$ cat src/rtl/speed_step_scheduler_pkg.sv
// Shared types and default timing for the speed-step scheduler.
// Optional feature macro used by this block: STEP_CLICK_EN.
package speed_sched_pkg;

    typedef enum logic [2:0] {
        ST_IDLE    = 3'd0,
        ST_HOLD    = 3'd1,
        ST_REPEAT  = 3'd2,
        ST_DERATE  = 3'd3,
        ST_LOCKOUT = 3'd4
    } sched_state_t;

    localparam logic [1:0] SRC_NONE   = 2'd0;
    localparam logic [1:0] SRC_ACCEL  = 2'd1;
    localparam logic [1:0] SRC_DECEL  = 2'd2;
    localparam logic [1:0] SRC_DERATE = 2'd3;

    localparam int DEF_INITIAL_HOLD_CYCLES = 300;
    localparam int DEF_REPEAT_CYCLES       = 150;
    localparam int DEF_DERATE_CYCLES       = 100;
    localparam int DEF_CLICK_TICKS         = 20;

    // Wide enough for every tick threshold the scheduler loads.
    localparam int TMR_W = 16;

endpackage

$ cat src/rtl/speed_step_scheduler_if.sv
// Scheduler-side bundle: tick, button levels and level inputs in; step commands,
// grant, lockout and click out. master = scheduler, slave = surrounding logic.
interface speed_step_scheduler_if #(
    parameter int LVL_W = 4
) ();
    logic             tick_1khz;
    logic             accel_lvl;
    logic             decel_lvl;
    logic [LVL_W-1:0] cur_level;
    logic [LVL_W-1:0] max_level;
    logic             step_up;
    logic             step_down;
    logic [1:0]       grant_src;
    logic             lockout;
    logic             click;

    modport master (
        input  tick_1khz, accel_lvl, decel_lvl, cur_level, max_level,
        output step_up, step_down, grant_src, lockout, click
    );

    modport slave (
        output tick_1khz, accel_lvl, decel_lvl, cur_level, max_level,
        input  step_up, step_down, grant_src, lockout, click
    );
endinterface

$ cat src/rtl/speed_step_scheduler_hold_repeat_timer.sv
// Tick counter with an initial and a repeat threshold; fire is combinational on the
// tick that reaches the active threshold, after which the repeat threshold applies.
module hold_repeat_timer #(
    parameter int CNT_W = 16
) (
    input  logic             clk,
    input  logic             rst,
    input  logic             clear,
    input  logic             run,
    input  logic [CNT_W-1:0] init_thr,
    input  logic [CNT_W-1:0] rep_thr,
    output logic             fire
);
    logic [CNT_W-1:0] cnt;
    logic [CNT_W-1:0] cnt_inc;
    logic [CNT_W-1:0] thr;
    logic             repeating;

    always_comb begin
        cnt_inc = cnt + 1'b1;
        thr     = repeating ? rep_thr : init_thr;
        fire    = run && (cnt_inc == thr);
    end

    always_ff @(posedge clk) begin
        if (rst || clear) begin
            cnt       <= '0;
            repeating <= 1'b0;
        end else if (run) begin
            if (fire) begin
                cnt       <= '0;
                repeating <= 1'b1;
            end else begin
                cnt <= cnt_inc;
            end
        end
    end
endmodule

$ cat src/rtl/speed_step_scheduler.sv
// Arbitrates accel/decel buttons and gear derate into one-cycle step commands.
// Define STEP_CLICK_EN to drive the piezo click pulse; otherwise click is tied low.
module speed_step_scheduler
    import speed_sched_pkg::*;
#(
    parameter int INITIAL_HOLD_CYCLES = DEF_INITIAL_HOLD_CYCLES,
    parameter int REPEAT_CYCLES       = DEF_REPEAT_CYCLES,
    parameter int DERATE_CYCLES       = DEF_DERATE_CYCLES,
    parameter int LVL_W               = 4
) (
    input  logic                   clk_50mhz,
    input  logic                   rst,
    speed_step_scheduler_if.master sb,
    output sched_state_t           state_dbg
);
    localparam logic [TMR_W-1:0] HOLD_INIT_THR   = TMR_W'(INITIAL_HOLD_CYCLES + 1);
    localparam logic [TMR_W-1:0] HOLD_REP_THR    = TMR_W'(REPEAT_CYCLES);
    localparam logic [TMR_W-1:0] DERATE_INIT_THR = TMR_W'(1);
    localparam logic [TMR_W-1:0] DERATE_REP_THR  = TMR_W'(DERATE_CYCLES);

    sched_state_t     state;
    logic [LVL_W-1:0] cur_lvl, max_lvl;
    logic             accel_q, decel_q, edge_arm;
    logic             step_up_q, step_down_q, lockout_q;
    logic [1:0]       grant_q;
    logic             accel_rise, decel_rise, other_rise, granted_lvl;
    logic             up_ok, dn_ok, over_max, in_hold;
    logic             tmr_clear, tmr_run, tmr_fire;
    logic [TMR_W-1:0] tmr_init_thr, tmr_rep_thr;

    assign cur_lvl = sb.cur_level;
    assign max_lvl = sb.max_level;

    // edge_arm masks the first cycle after reset so a button held through reset
    // has to be released and pressed again.
    always_comb begin
        accel_rise   = edge_arm && sb.accel_lvl && !accel_q;
        decel_rise   = edge_arm && sb.decel_lvl && !decel_q;
        up_ok        = cur_lvl < max_lvl;
        dn_ok        = cur_lvl != '0;
        over_max     = cur_lvl > max_lvl;
        granted_lvl  = (grant_q == SRC_ACCEL) ? sb.accel_lvl : sb.decel_lvl;
        other_rise   = (grant_q == SRC_ACCEL) ? decel_rise : accel_rise;
        in_hold      = (state == ST_HOLD) || (state == ST_REPEAT);
        tmr_clear    = (state == ST_IDLE) || (state == ST_LOCKOUT) ||
                       ((state == ST_DERATE) && decel_rise);
        tmr_run      = sb.tick_1khz &&
                       ((in_hold && granted_lvl && !other_rise) ||
                        ((state == ST_DERATE) && !decel_rise && over_max));
        tmr_init_thr = (state == ST_DERATE) ? DERATE_INIT_THR : HOLD_INIT_THR;
        tmr_rep_thr  = (state == ST_DERATE) ? DERATE_REP_THR  : HOLD_REP_THR;
    end

    hold_repeat_timer #(.CNT_W(TMR_W)) u_timer (
        .clk      (clk_50mhz),
        .rst      (rst),
        .clear    (tmr_clear),
        .run      (tmr_run),
        .init_thr (tmr_init_thr),
        .rep_thr  (tmr_rep_thr),
        .fire     (tmr_fire)
    );

    always_ff @(posedge clk_50mhz) begin
        if (rst) begin
            state       <= ST_IDLE;
            accel_q     <= 1'b0;
            decel_q     <= 1'b0;
            edge_arm    <= 1'b0;
            step_up_q   <= 1'b0;
            step_down_q <= 1'b0;
            lockout_q   <= 1'b0;
            grant_q     <= SRC_NONE;
        end else begin
            accel_q     <= sb.accel_lvl;
            decel_q     <= sb.decel_lvl;
            edge_arm    <= 1'b1;
            step_up_q   <= 1'b0;
            step_down_q <= 1'b0;
            case (state)
                ST_IDLE: begin
                    if (accel_rise && decel_rise) begin
                        state     <= ST_LOCKOUT;
                        lockout_q <= 1'b1;
                    end else if (accel_rise) begin
                        step_up_q <= up_ok;
                        state     <= ST_HOLD;
                        grant_q   <= SRC_ACCEL;
                    end else if (decel_rise) begin
                        step_down_q <= dn_ok;
                        state       <= ST_HOLD;
                        grant_q     <= SRC_DECEL;
                    end else if (over_max) begin
                        state   <= ST_DERATE;
                        grant_q <= SRC_DERATE;
                    end
                end
                ST_HOLD, ST_REPEAT: begin
                    if (other_rise) begin
                        state     <= ST_LOCKOUT;
                        lockout_q <= 1'b1;
                        grant_q   <= SRC_NONE;
                    end else if (!granted_lvl) begin
                        state   <= ST_IDLE;
                        grant_q <= SRC_NONE;
                    end else if (tmr_fire) begin
                        state       <= ST_REPEAT;
                        step_up_q   <= (grant_q == SRC_ACCEL) && up_ok;
                        step_down_q <= (grant_q == SRC_DECEL) && dn_ok;
                    end
                end
                ST_DERATE: begin
                    if (decel_rise) begin
                        step_down_q <= dn_ok;
                        state       <= ST_HOLD;
                        grant_q     <= SRC_DECEL;
                    end else if (!over_max) begin
                        state   <= ST_IDLE;
                        grant_q <= SRC_NONE;
                    end else if (tmr_fire) begin
                        step_down_q <= dn_ok;
                    end
                end
                ST_LOCKOUT: begin
                    if (!sb.accel_lvl && !sb.decel_lvl) begin
                        state     <= ST_IDLE;
                        lockout_q <= 1'b0;
                    end
                end
                default: begin
                    state     <= ST_IDLE;
                    lockout_q <= 1'b0;
                    grant_q   <= SRC_NONE;
                end
            endcase
        end
    end

    assign sb.step_up   = step_up_q;
    assign sb.step_down = step_down_q;
    assign sb.grant_src = grant_q;
    assign sb.lockout   = lockout_q;
    assign state_dbg    = state;

`ifdef STEP_CLICK_EN
    localparam int CLICK_W = 8;
    logic [CLICK_W-1:0] click_cnt;

    // Loaded on the step pulse itself; the pulse term covers that first cycle.
    always_ff @(posedge clk_50mhz) begin
        if (rst) begin
            click_cnt <= '0;
        end else if (step_up_q || step_down_q) begin
            click_cnt <= CLICK_W'(DEF_CLICK_TICKS);
        end else if (sb.tick_1khz && (click_cnt != '0)) begin
            click_cnt <= click_cnt - 1'b1;
        end
    end

    assign sb.click = step_up_q || step_down_q || (click_cnt != '0);
`else
    assign sb.click = 1'b0;
`endif

endmodule

$ cat src/flat_wrapper.sv
// flat-port wrapper written by rule: the top's interface ports become plain ports
module speed_step_scheduler_flat import speed_sched_pkg::*;
#(
    parameter int INITIAL_HOLD_CYCLES = DEF_INITIAL_HOLD_CYCLES,
    parameter int REPEAT_CYCLES       = DEF_REPEAT_CYCLES,
    parameter int DERATE_CYCLES       = DEF_DERATE_CYCLES,
    parameter int LVL_W               = 4
)
  (clk_50mhz, rst, state_dbg, sb_tick_1khz, sb_accel_lvl, sb_decel_lvl, sb_cur_level, sb_max_level, sb_step_up, sb_step_down, sb_grant_src, sb_lockout, sb_click);
  speed_step_scheduler_if #(.LVL_W(LVL_W)) sb_i ();
  input  logic clk_50mhz;
  input  logic rst;
  output sched_state_t state_dbg;
  input wire logic [$bits(sb_i.tick_1khz)-1:0] sb_tick_1khz;
  input wire logic [$bits(sb_i.accel_lvl)-1:0] sb_accel_lvl;
  input wire logic [$bits(sb_i.decel_lvl)-1:0] sb_decel_lvl;
  input wire logic [$bits(sb_i.cur_level)-1:0] sb_cur_level;
  input wire logic [$bits(sb_i.max_level)-1:0] sb_max_level;
  output wire logic [$bits(sb_i.step_up)-1:0] sb_step_up;
  output wire logic [$bits(sb_i.step_down)-1:0] sb_step_down;
  output wire logic [$bits(sb_i.grant_src)-1:0] sb_grant_src;
  output wire logic [$bits(sb_i.lockout)-1:0] sb_lockout;
  output wire logic [$bits(sb_i.click)-1:0] sb_click;
  assign sb_i.tick_1khz = sb_tick_1khz;
  assign sb_i.accel_lvl = sb_accel_lvl;
  assign sb_i.decel_lvl = sb_decel_lvl;
  assign sb_i.cur_level = sb_cur_level;
  assign sb_i.max_level = sb_max_level;
  assign sb_step_up = sb_i.step_up;
  assign sb_step_down = sb_i.step_down;
  assign sb_grant_src = sb_i.grant_src;
  assign sb_lockout = sb_i.lockout;
  assign sb_click = sb_i.click;
  speed_step_scheduler #(.INITIAL_HOLD_CYCLES(INITIAL_HOLD_CYCLES), .REPEAT_CYCLES(REPEAT_CYCLES), .DERATE_CYCLES(DERATE_CYCLES), .LVL_W(LVL_W)) u_core (.clk_50mhz(clk_50mhz), .rst(rst), .sb(sb_i), .state_dbg(state_dbg));
endmodule
$ cat config.mk
export PLATFORM = ihp-sg13g2
export DESIGN_NAME = speed_step_scheduler_flat
export DESIGN_NICKNAME = d
export VERILOG_FILES = /design/src/rtl/speed_step_scheduler_pkg.sv /design/src/rtl/speed_step_scheduler_if.sv /design/src/rtl/speed_step_scheduler_hold_repeat_timer.sv /design/src/rtl/speed_step_scheduler.sv /design/src/flat_wrapper.sv
export SDC_FILE = /design/constraint.sdc
export NUM_CORES = 1
export LEC_CHECK = 0
export BUFFER_PORTS_ARGS = -buffer_cell sg13g2_buf_2
export CAP_MARGIN = 20
export CELL_PAD_IN_SITES_DETAIL_PLACEMENT = 1
export CELL_PAD_IN_SITES_GLOBAL_PLACEMENT = 1
export CORE_MARGIN = 24
export CORE_UTILIZATION = 39
export CTS_BUF_LIST = sg13g2_buf_8
export DETAILED_ROUTE_END_ITERATION = 16
export PLACE_DENSITY = 0.79
export RECOVER_POWER = 25
export REMOVE_ABC_BUFFERS = 1
export SLEW_MARGIN = 20
export SYNTH_ARGS = -nofsm -noshare
export SYNTH_HDL_FRONTEND = slang
export SYNTH_SLANG_ARGS = --single-unit
$ cat constraint.sdc
create_clock -name clk_50mhz -period 2 [get_ports clk_50mhz]
set_clock_uncertainty 0.05 [all_clocks]
set_input_delay 0.1 -clock clk_50mhz [delete_from_list [all_inputs] [get_ports clk_50mhz]]
set_output_delay 0.1 -clock clk_50mhz [all_outputs]
set_load 0.02 [all_outputs]
Yosys cells after proc, flatten, opt, wreduce, memory -nomap -nowiden:

Cells that the tools add are included.

* flip-flop bits (word level): 28
* input port bits: 13
* output and inout bits: 9
* logic and storage cells: 111

* add/sub/neg operators: 1
* order comparisons: 2
* eq/ne operators: 16
* mux-type cells: 47
* bitwise gates (word level): 2
* reductions and logical operators: 33

Operators with widths (number)
* $mux 16: 2
* $mux 3: 10
* $mux 1: 20
* $add 16x1->16 const B: 1
* $eq 16x16->1: 1
* $mux 2: 8
* $logic_and 1x1->1: 15
* $pmux 3 s4: 1
* $mux 9: 1
* $mux 8: 1
* $pmux 2 s4: 1
* $reduce_and 4->1: 2
* $eq 3x2->1 const B: 2
* $logic_not 1->1: 6
* $ne 2x2->1 const B: 3
* $ne 3x2->1 const B: 2
* $logic_or 1x1->1: 5
* $ne 5x2->1 const B: 1
* $reduce_and 5->1: 1
* $gt 4x4->1: 1
* $lt 4x4->1: 1
* $ne 4x1->1 const B: 1
* $ne 4x3->1 const B: 1
* $pmux 1 s4: 1
* 12 further kinds: 13

Logic depth before layout (Yosys ltp):

Gate-level depths: netlist of the first run.

* depth in word-level cells: 12
* gate-level depth with buffers: 11
* mapped depth without buffers: 8

Hierarchy:

From an unflattened synthesis of the first run, not the netlist that was laid out.

* cell total of the unflattened synthesis: 317
* area total of the unflattened synthesis: 4548.5 µm²

Modules (own cells, without submodules)
* hold_repeat_timer: instances 1, cells an instance 191, area each 2913.9 µm², seq. area each 832.8 µm²
* speed_step_scheduler: instances 1, cells an instance 126, area each 1634.7 µm², seq. area each 538.9 µm²

Worst setup path after synthesis of the first run:

OpenSTA, ideal clock, no wires.

* kind: register -> register
* start point: reg u_core.u_timer.cnt[2]
* end point: reg u_core.state[0], in the netlist u_core.state_dbg[0]
* setup time: 0.122 ns
* arrival: 1.523 ns
* data required time: 1.828 ns
* path slack: 0.305 ns
* stages on the path, launching flop included: 12
* buffers on the path: 3
* period minus slack after synthesis: 1.695 ns
* path through: dfrbpq_1 -> buf_8 -> and4_1 -> buf_8 -> and4_1 -> buf_8 -> and3_2 -> mux2_2 -> nand4_1 -> nor3_2 -> o21ai_1 -> mux2_1

* cells in the longest elaborated chain, start to end: 5

RTL lines
* start, declared: RTL line speed_step_scheduler_hold_repeat_timer.sv:14 `logic [CNT_W-1:0] cnt;`
* start signal, assigned: RTL line speed_step_scheduler_hold_repeat_timer.sv:34 `cnt <= cnt_inc;`
* $add 16x1->16: RTL line speed_step_scheduler_hold_repeat_timer.sv:20 `cnt_inc = cnt + 1'b1;`
* $eq 16x16->1: RTL line speed_step_scheduler_hold_repeat_timer.sv:22 `fire = run && (cnt_inc == thr);`
* $logic_and 1x1->1: RTL line speed_step_scheduler_hold_repeat_timer.sv:22
* $ne 4x3->1 (no line)
* $reduce_and 4->1 (no line)
* end signal, assigned: RTL line speed_step_scheduler.sv:66 `state <= ST_IDLE;`
* end signal, assigned: RTL line speed_step_scheduler.sv:83 `state <= ST_LOCKOUT;`
* end signal, assigned: RTL line speed_step_scheduler.sv:87 `state <= ST_HOLD;`
* end, declared: RTL line speed_step_scheduler.sv:21 `sched_state_t state;`

No other way between the ends.
A chain may end at the register's enable or synchronous reset.

Final worst setup path of the first run:

* start point: reg u_core.u_timer.cnt[1]
* end point: reg u_core.state[1], in the netlist u_core.state_dbg[1]

Same word-level chain as after synthesis.

==> flow_summary.json, run 1 <==
{
  "worstMarginPinSlew_ns": 0.320,
  "ios": 22,
  "track_usage_pct": 5.31,
  "ff2ff_path_depth": 10,
  "nWellTaps": 0,
  "drc": 0,
  "cts_tree": "done",
  "via_per_inst": 6.18,
  "setup_viol": 0,
  "power_mw": 1.65,
  "final_area_sq_mm": 0.00442,
  "arrival_ns": 1.82,
  "finalHoldViolCount": 0,
  "fin_util_pct": 46.6,
  "drv_slew": 0,
  "root_buffer": "buf_8",
  "drtAntennaViolNets": 0,
  "die_height_um": 149,
  "num_vias": 2127,
  "outcome": "finished clean",
  "ys_types": 33,
  "start_util_pct": 41.6,
  "crit_fanout": 8,
  "drv_fanout": 0,
  "n_antenna_cell": 0,
  "worstPathCellList": "nand4_1, buf_1, nor4_1, nor4_2, a221oi_1, nand4_1, buf_2, nor3_2, o21ai_1, a221oi_1",
  "vdd_drop_max_v": 0.00232,
  "placement.io_buffers": 20,
  "seqCellArea_sq_mm": 0.00137,
  "finalWeightedCongestion": 0.476,
  "grt_pass1_wl_mm": 13.8,
  "slowest_delay_ns": 0.26,
  "final_cell_mix": "nor2_1, dfrbpq_1, tiehi",
  "insertion_delay_ns": 0.14,
  "slew_headroom_pct": 87.2,
  "setup-tns-final_ns": 0,
  "synth-compound-area-share_pct": 14.5,
  "dpl-instance-area_sq_mm": 0.00428,
  "start_kind": "flip-flop",
  "maxCapViolCount": 0,
  "max_freq_ghz": 0.537,
  "wirelength_mm": 8.10,
  "cp-endpoint": "u_core.state_dbg[1]",
  "fin_nets": 359,
  "grt_pass1_vias": 2294,
  "core_area_sq_mm": 0.00948,
  "yosys_warnings": 1,
  "dieArea_sq_mm": 0.0221,
  "synth-simple-area-share_pct": 34.6,
  "avgSynthCellArea_sq_um": 13.6,
  "syn_to_final_growth_pct": 11.9,
  "critPathRequiredTime_ns": 1.96,
  "drive_gt1_share_pct": 7.85,
  "p_leak_nw": 295,
  "worst-path-buf-inv": 2,
  "dp_hpwl_mm": 6.60,
  "fp-row-count": 25,
  "multi_input_area_sq_mm": 0.00230,
  "fin_crit_sh_pct": 93.2,
  "syn_area_sq_mm": 0.00395,
  "fin_cells": 344,
  "synth.mux.area_fraction_pct": 4.18,
  "crit_family": "simple AND/OR/NAND/NOR gates",
  "postCtsHoldBufs": 0,
  "crit_slowest_cell": "dfrbpq_1",
  "routedWlPerCell_um": 23.6,
  "end_kind": "flip-flop",
  "final_common_cell": "nor2_1",
  "cp.depth": 10,
  "pre_cts_slack_ns": 0.160,
  "synth_comb_area_leader": "simple AND/OR/NAND/NOR gates",
  "synthCells": 290,
  "grt_max_degree": 9,
  "numClockSinks": 28,
  "drt_pass1_iterations": 4,
  "cts_buffer_depth": 2,
  "final.fill_count": 713,
  "period_minus_slack_ns": 1.86,
  "critPathLaunch": "u_core.u_timer.cnt[1]",
  "rsz0062_at_grt": "false",
  "antenna_found_initial": 0,
  "drt_first_iter_violations": 135,
  "dpl.cell_count": 338,
  "power-per-cell-area_mw_per_mm2": 373,
  "die_w_um": 149,
  "grt.overflow.total": 0,
  "synth-seq-area-share_pct": 34.8,
  "htree_num_levels": 2,
  "hold_class": "in -> reg",
  "cts-buffers-inserted": 5,
  "clk_pin_slew_worst_paths_ns": 0.03,
  "synth_xor_area_share_pct": 4.41,
  "reg2reg_slack_ns": 0.14,
  "hold_ws_ns": 0.0834,
  "critical_path_class": "reg -> reg",
  "ys_ff_latch": 28,
  "rr_startpoint": "u_core.u_timer.cnt[1]",
  "r2r-end": "u_core.state_dbg[1]",
  "worst_slack_ns": 0.137
}
[synthesized netlist by cell type]
library cell / instances / area, sq um
and4_1: 3 / 43.5
a21o_1: 2 / 25.4
nand3b_1: 2 / 25.4
and3_2: 1 / 12.7
mux2_1: 8 / 145
buf_2: 2 / 18.1
nand3_1: 15 / 136
nand2_1: 24 / 174
a221oi_1: 11 / 160
a21oi_1: 23 / 209
nor2b_1: 9 / 81.6
nand4_1: 9 / 98.0
nor2_1: 35 / 254
xor2_1: 7 / 102
nor3_2: 1 / 16.3
inv_1: 18 / 98.0
tiehi: 1 / 7.26
mux2_2: 1 / 20.0
nand2b_1: 8 / 72.6
buf_1: 10 / 72.6
or2_1: 4 / 36.3
buf_8: 4 / 94.3
nor4_1: 14 / 152
nor3_1: 6 / 54.4
tielo: 1 / 7.26
xnor2_1: 5 / 72.6
o21ai_1: 15 / 136
or4_1: 1 / 14.5
a22oi_1: 4 / 43.4
or3_1: 4 / 50.8
and3_1: 4 / 50.8
and2_1: 10 / 90.7
dfrbpq_1: 28 / 1370
[what timing repair did]
action                     CTS  global route
setup buffers                0             1
setup endpoints to repair    0             5
hold endpoints to repair     0             0
gates resized for setup      0             4
[power by group]
| group | switching (mW) | internal, mW |
|---|---|---|
| Clock | 0.133 | 0.185 |
| Sequential | 0.0298 | 0.828 |
| Combinational | 0.278 | 0.194 |
[cells by family after synthesis]
kind of cell    count (synthesis)
flops                          28
other cells                     2
simple gates                  150
buf+inv                        34
compound gates                 55
mux                             9
xor+xnor                       12
[sequential cells by signal, indices dropped and copies added (netlist names)]
signal / cells
u_core.edge_arm: 1
u_core.sb.step_up: 1
u_core.decel_q: 1
u_core.sb.grant_src: 2
u_core.sb.step_down: 1
u_core.sb.lockout: 1
u_core.u_timer.cnt: 16
u_core.state_dbg: 3
u_core.u_timer.repeating: 1
u_core.accel_q: 1
[worst min-delay path by stage]
stage | from | endpoint | slack [ns] | cells after the start
4_1_cts | sb_decel_lvl | u_core.decel_q | 0.07 | 2
5_1_grt | sb_accel_lvl | u_core.accel_q | 0.08 | 2
2_1_floorplan | rst | u_core.sb.grant_src[1] | 0.10 | 1
3_5_place_dp | sb_decel_lvl | u_core.decel_q | 0.23 | 2
6_report | sb_accel_lvl | u_core.accel_q | 0.08 | 2
3_3_place_gp | sb_decel_lvl | u_core.decel_q | 0.23 | 2
[metal layers]
layer   track usage (%)  vias to the layer above  routed length [um]
Metal5                0                        -                   0
Metal4                0                        0                 160
Metal3             7.95                       29                3480
Metal2             14.0                      972                4470
Metal1                -                     1126                   -
[layout make-up]
| class | count | share of cell area, % |
|---|---|---|
| inverters | 18 | 2.22 |
| tie cells | 29 | 4.77 |
| flip-flops and latches | 28 | 31.1 |
| clock buffers | 5 | 2.67 |
| multi-input cells | 226 | 52.1 |
| repair buffers | 38 | 7.19 |
No activity file was read; power rests on OpenSTA's default activity.
==> run 2: changes to the inputs <==
--- a/config.mk
+++ b/config.mk
@@ -10,10 +10,10 @@
 export CELL_PAD_IN_SITES_DETAIL_PLACEMENT = 1
 export CELL_PAD_IN_SITES_GLOBAL_PLACEMENT = 1
 export CORE_MARGIN = 24
-export CORE_UTILIZATION = 39
+export CORE_UTILIZATION = 48
 export CTS_BUF_LIST = sg13g2_buf_8
 export DETAILED_ROUTE_END_ITERATION = 16
-export PLACE_DENSITY = 0.79
+export PLACE_DENSITY = 0.92
 export RECOVER_POWER = 25
 export REMOVE_ABC_BUFFERS = 1
 export SLEW_MARGIN = 20
==> flow_summary.json, run 2 (synthesized netlist as in run 1, its figures left out) <==
{
  "syn_to_final_growth_pct": 11.1,
  "grt.overflow.total": 0,
  "die_height_um": 139,
  "nWellTaps": 0,
  "insertion_delay_ns": 0.15,
  "drv_fanout": 0,
  "antenna_found_initial": 0,
  "numClockSinks": 28,
  "dp_hpwl_mm": 6.69,
  "slowest_delay_ns": 0.26,
  "max_freq_ghz": 0.532,
  "finalHoldViolCount": 0,
  "outcome": "finished clean",
  "start_util_pct": 50.3,
  "htree_num_levels": 2,
  "clk_pin_slew_worst_paths_ns": 0.03,
  "cts_buffer_depth": 2,
  "start_kind": "flip-flop",
  "core_area_sq_mm": 0.00785,
  "root_buffer": "buf_8",
  "slew_headroom_pct": 84.3,
  "setup_viol": 0,
  "r2r-end": "u_core.state_dbg[1]",
  "drt_pass1_iterations": 4,
  "final_common_cell": "nor2_1",
  "drtAntennaViolNets": 0,
  "min_delay_path_depth": 2,
  "vdd_drop_max_v": 0.00518,
  "die_w_um": 139,
  "fin_crit_sh_pct": 94.1,
  "fin_nets": 359,
  "setup-tns-final_ns": 0,
  "rr_startpoint": "u_core.u_timer.cnt[1]",
  "holdCritStartpoint": "sb_decel_lvl",
  "crit_fanout": 8,
  "arrival_ns": 1.84,
  "rsz0062_at_grt": "false",
  "dieArea_sq_mm": 0.0192,
  "num_vias": 2180,
  "worstPathCellList": "and4_2, and4_1, and3_2, mux2_2, nand4_1, nor3_2, o21ai_1, a221oi_1",
  "routedWlPerCell_um": 24.3,
  "power-per-cell-area_mw_per_mm2": 378,
  "drv_slew": 0,
  "end_kind": "flip-flop",
  "placement.io_buffers": 20,
  "via_per_inst": 6.34,
  "finalWeightedCongestion": 0.477,
  "cts_tree": "done",
  "drive_gt1_share_pct": 7.56,
  "critical_path_class": "reg -> reg",
  "multi_input_area_sq_mm": 0.00228,
  "crit_slowest_cell": "dfrbpq_1",
  "final_cell_mix": "nor2_1, dfrbpq_1, tiehi",
  "p_leak_nw": 191,
  "ff2ff_path_depth": 8,
  "period_minus_slack_ns": 1.88,
  "drc": 0,
  "power_mw": 1.66,
  "largest-register": "u_core.u_timer.cnt",
  "worstMarginPinSlew_ns": 0.395,
  "seqCellArea_sq_mm": 0.00137,
  "grt_pass1_vias": 2227,
  "largest_reg_flops": 16,
  "final.fill_count": 594,
  "whs_endpoint": "u_core.decel_q",
  "wirelength_mm": 8.35,
  "maxCapViolCount": 0,
  "hold_class": "in -> reg",
  "n_antenna_cell": 0,
  "reg2reg_slack_ns": 0.12,
  "fp-row-count": 23,
  "grt_max_degree": 9,
  "track_usage_pct": 6.10,
  "grt_pass1_wl_mm": 13.8,
  "critPathRequiredTime_ns": 1.96,
  "ios": 22,
  "drt_first_iter_violations": 218,
  "cts-buffers-inserted": 5
}
==> run 2: worst max-delay path: cells and delay by family (launching register included) <==
| kind | cells | cell delay [ns] |
|---|---|---|
| and+or+nand+nor | 5 | 1.04 |
| DFF | 1 | 0.26 |
| AOI/OAI and AO/OA | 2 | 0.25 |
| muxes | 1 | 0.14 |
==> run 2: timing repair <==
action | in CTS | in global routing
setup endpoints to repair | 0 | 4
setup buffers | 0 | 2
gates resized for setup | 0 | 2
hold buffers | 0 | 0
==> run 2: through the flow <==
stage / hold WS, ns / utilization (%) / instance area [sq um] / setup WS, ns / std cells
6_report: 0.0754 / 55.9 / 4390 / 0.119 / 344
2_1_floorplan: 0.103 / - / 3960 / 0.287 / 301
5_1_grt: 0.0683 / 55.9 / 4390 / 0.0113 / 344
3_3_place_gp: 0.227 / 54.3 / 4260 / 0.255 / 337
4_1_cts: 0.0673 / 55.8 / 4370 / 0.145 / 342
3_5_place_dp: 0.229 / 54.3 / 4260 / 0.201 / 337
==> run 2: how the worst max path moves through the flow <==
stage                     slack [ns]                  start               endpoint
after floorplan                 0.29  u_core.u_timer.cnt[0]    u_core.state_dbg[0]
after global placement          0.26  u_core.u_timer.cnt[1]  u_core.u_timer.cnt[5]
after detailed placement        0.20  u_core.u_timer.cnt[1]  u_core.u_timer.cnt[3]
after CTS                       0.14  u_core.u_timer.cnt[1]    u_core.sb.step_down
after global routing            0.01  u_core.u_timer.cnt[1]  u_core.u_timer.cnt[3]
final                           0.12  u_core.u_timer.cnt[1]    u_core.state_dbg[1]
==> run 2: layer usage <==
layer	wire length, um	global-route usage (%)	share of wire (%)	vias up
Metal3	3420	8.58	41	68
Metal1	-	-	-	1127
Metal5	7	0	0.084	-
Metal4	326	0	3.9	2
Metal2	4590	16.8	55	983
==> run 2: cell type report <==
class                   instances  share of cell area (%)
inverters                      18                    2.23
tie cells                      29                    4.80
multi-input cells             226                    52.0
repair buffers                 38                    6.95
clock buffers                   5                    2.69
flip-flops and latches         28                    31.3
==> run 2: report_power, final <==
group	switching [mW]	internal (mW)
combinational	0.287	0.189
clock	0.137	0.185
sequential	0.0310	0.828
total	0.455	1.20
==> run 3: changes to the inputs <==
--- a/config.mk
+++ b/config.mk
@@ -5,15 +5,16 @@
 export SDC_FILE = /design/constraint.sdc
 export NUM_CORES = 1
 export LEC_CHECK = 0
-export BUFFER_PORTS_ARGS = -buffer_cell sg13g2_buf_2
 export CAP_MARGIN = 20
 export CELL_PAD_IN_SITES_DETAIL_PLACEMENT = 1
 export CELL_PAD_IN_SITES_GLOBAL_PLACEMENT = 1
 export CORE_MARGIN = 24
-export CORE_UTILIZATION = 48
+export CORE_UTILIZATION = 30
 export CTS_BUF_LIST = sg13g2_buf_8
 export DETAILED_ROUTE_END_ITERATION = 16
-export PLACE_DENSITY = 0.92
+export DONT_BUFFER_PORTS = 1
+export HOLD_SLACK_MARGIN = 0.15
+export PLACE_DENSITY = 0.62
 export RECOVER_POWER = 25
 export REMOVE_ABC_BUFFERS = 1
 export SLEW_MARGIN = 20
==> flow_summary.json, run 3 (synthesized netlist as in run 1, its figures left out) <==
{
  "outcome": "finished clean",
  "fin_crit_sh_pct": 91.6,
  "dpl-instance-area_sq_mm": 0.00408,
  "antenna_found_initial": 0,
  "end_kind": "flip-flop",
  "die_w_um": 163,
  "nWellTaps": 0,
  "finalWeightedCongestion": 0.500,
  "start_kind": "flip-flop",
  "core_area_sq_mm": 0.0125,
  "n_antenna_cell": 0,
  "drv_slew": 0,
  "num_vias": 2068,
  "power-per-cell-area_mw_per_mm2": 378,
  "holdCritStartpoint": "rst",
  "p_leak_nw": 493,
  "arrival_ns": 1.79,
  "numClockSinks": 28,
  "wirelength_mm": 8.70,
  "metal2Wirelength_mm": 4.48,
  "rsz0062_at_grt": "false",
  "wl_metal4_um": 75,
  "drive_gt1_share_pct": 3.32,
  "drc": 0,
  "final_area_sq_mm": 0.00431,
  "slew_headroom_pct": 86.9,
  "slowest_delay_ns": 0.28,
  "final_common_cell": "nor2_1",
  "htree_num_levels": 2,
  "rr_startpoint": "u_core.u_timer.cnt[5]",
  "critPathLaunch": "u_core.u_timer.cnt[5]",
  "die_height_um": 163,
  "dp_hpwl_mm": 6.82,
  "routedWlPerCell_um": 26.3,
  "start_util_pct": 31.5,
  "final_cell_mix": "nor2_1, tiehi, dfrbpq_1",
  "placement.io_buffers": 0,
  "grt_max_degree": 12,
  "cts_buffer_depth": 2,
  "root_buffer": "buf_8",
  "setup_viol": 0,
  "critical_path_class": "reg -> reg",
  "route.metal3.wl_mm": 4.15,
  "syn_to_final_growth_pct": 9.15,
  "fp-row-count": 29,
  "hold_class": "in -> reg",
  "crit_fanout": 8,
  "drtAntennaViolNets": 0,
  "fin_nets": 346,
  "vdd_drop_max_v": 0.00249,
  "via_per_inst": 6.25,
  "drv_fanout": 0,
  "ios": 22,
  "finalHoldViolCount": 0,
  "cts-buffers-inserted": 5,
  "clk_pin_slew_worst_paths_ns": 0.03,
  "largest-register": "u_core.u_timer.cnt",
  "grt_pass1_wl_mm": 14.1,
  "dieArea_sq_mm": 0.0265,
  "fin_util_pct": 34.4,
  "worstMarginPinSlew_ns": 0.329,
  "largest_reg_flops": 16,
  "crit_slowest_cell": "and4_1",
  "drt_pass1_iterations": 4,
  "fin_cells": 331,
  "max_freq_ghz": 0.546,
  "critPathRequiredTime_ns": 1.96,
  "grt.overflow.total": 0,
  "dpl.cell_count": 318,
  "period_minus_slack_ns": 1.83,
  "drt_first_iter_violations": 122,
  "grt_pass1_vias": 2265,
  "insertion_delay_ns": 0.15,
  "maxCapViolCount": 0,
  "setup-tns-final_ns": 0,
  "cts_tree": "done",
  "final.fill_count": 956,
  "worstPathCellList": "and2_1, and4_1, and3_2, mux2_2, nand4_1, nor3_2, o21ai_1, a221oi_1",
  "track_usage_pct": 4.57
}
run 3: repair_timing:
| item | CTS | global route |
|---|---|---|
| gates resized for setup | 0 | 2 |
| hold endpoints to repair | 12 | 0 |
| hold buffers | 5 | 0 |
| setup endpoints to repair | 0 | 3 |
| setup buffers | 0 | 2 |
run 3: metrics by stage:
step           hold slack (ns)  total power [mW]  worst slack, ns
6_report                 0.143              1.63            0.168
5_1_grt                  0.170              1.72          0.00616
4_1_cts                  0.157              1.64            0.108
3_5_place_dp             0.116              1.30            0.128
3_3_place_gp             0.109              1.30            0.167
2_1_floorplan            0.103              1.18            0.287
run 3: where the power goes:
part / internal, mW / switching [mW] / total [mW]
logic: 0.173 / 0.255 / 0.428
registers: 0.828 / 0.0466 / 0.875
clock network: 0.185 / 0.141 / 0.326
total: 1.19 / 0.442 / 1.63
run 3: critical path, delay by kind of cell (launching register included):
family,cells,cell delay (ns)
compound gates,2,0.26
flops,1,0.25
simple gates,5,0.99
mux,1,0.14
run 3: path summary, 6_finish.rpt:
path	end	slack (ns)	cells past startpoint
max	u_core.state_dbg[1]	0.17	8
max reg2reg	u_core.state_dbg[1]	0.17	8
min reg2reg	u_core.u_timer.cnt[10]	0.31	2
min	u_core.u_timer.cnt[14]	0.14	2
run 3: area by class of cell:
cell class / instances / area (sq um) / share of cell area, %
Timing Repair Buffer: 25 / 229 / 5.31
Multi-Input combinational cell: 226 / 2280 / 52.9
Inverter: 18 / 98.0 / 2.27
Clock buffer: 5 / 118 / 2.74
Tie cell: 29 / 210 / 4.89
Sequential cell: 28 / 1370 / 31.9
run 3: metal layers:
layer | vias up | part of all wire, % | GRT usage, %
Metal3 | 11 | 48 | 7.73
Metal5 | - | 0 | 0
Metal1 | 1105 | - | -
Metal4 | 0 | 0.86 | 0
Metal2 | 952 | 51 | 10.9
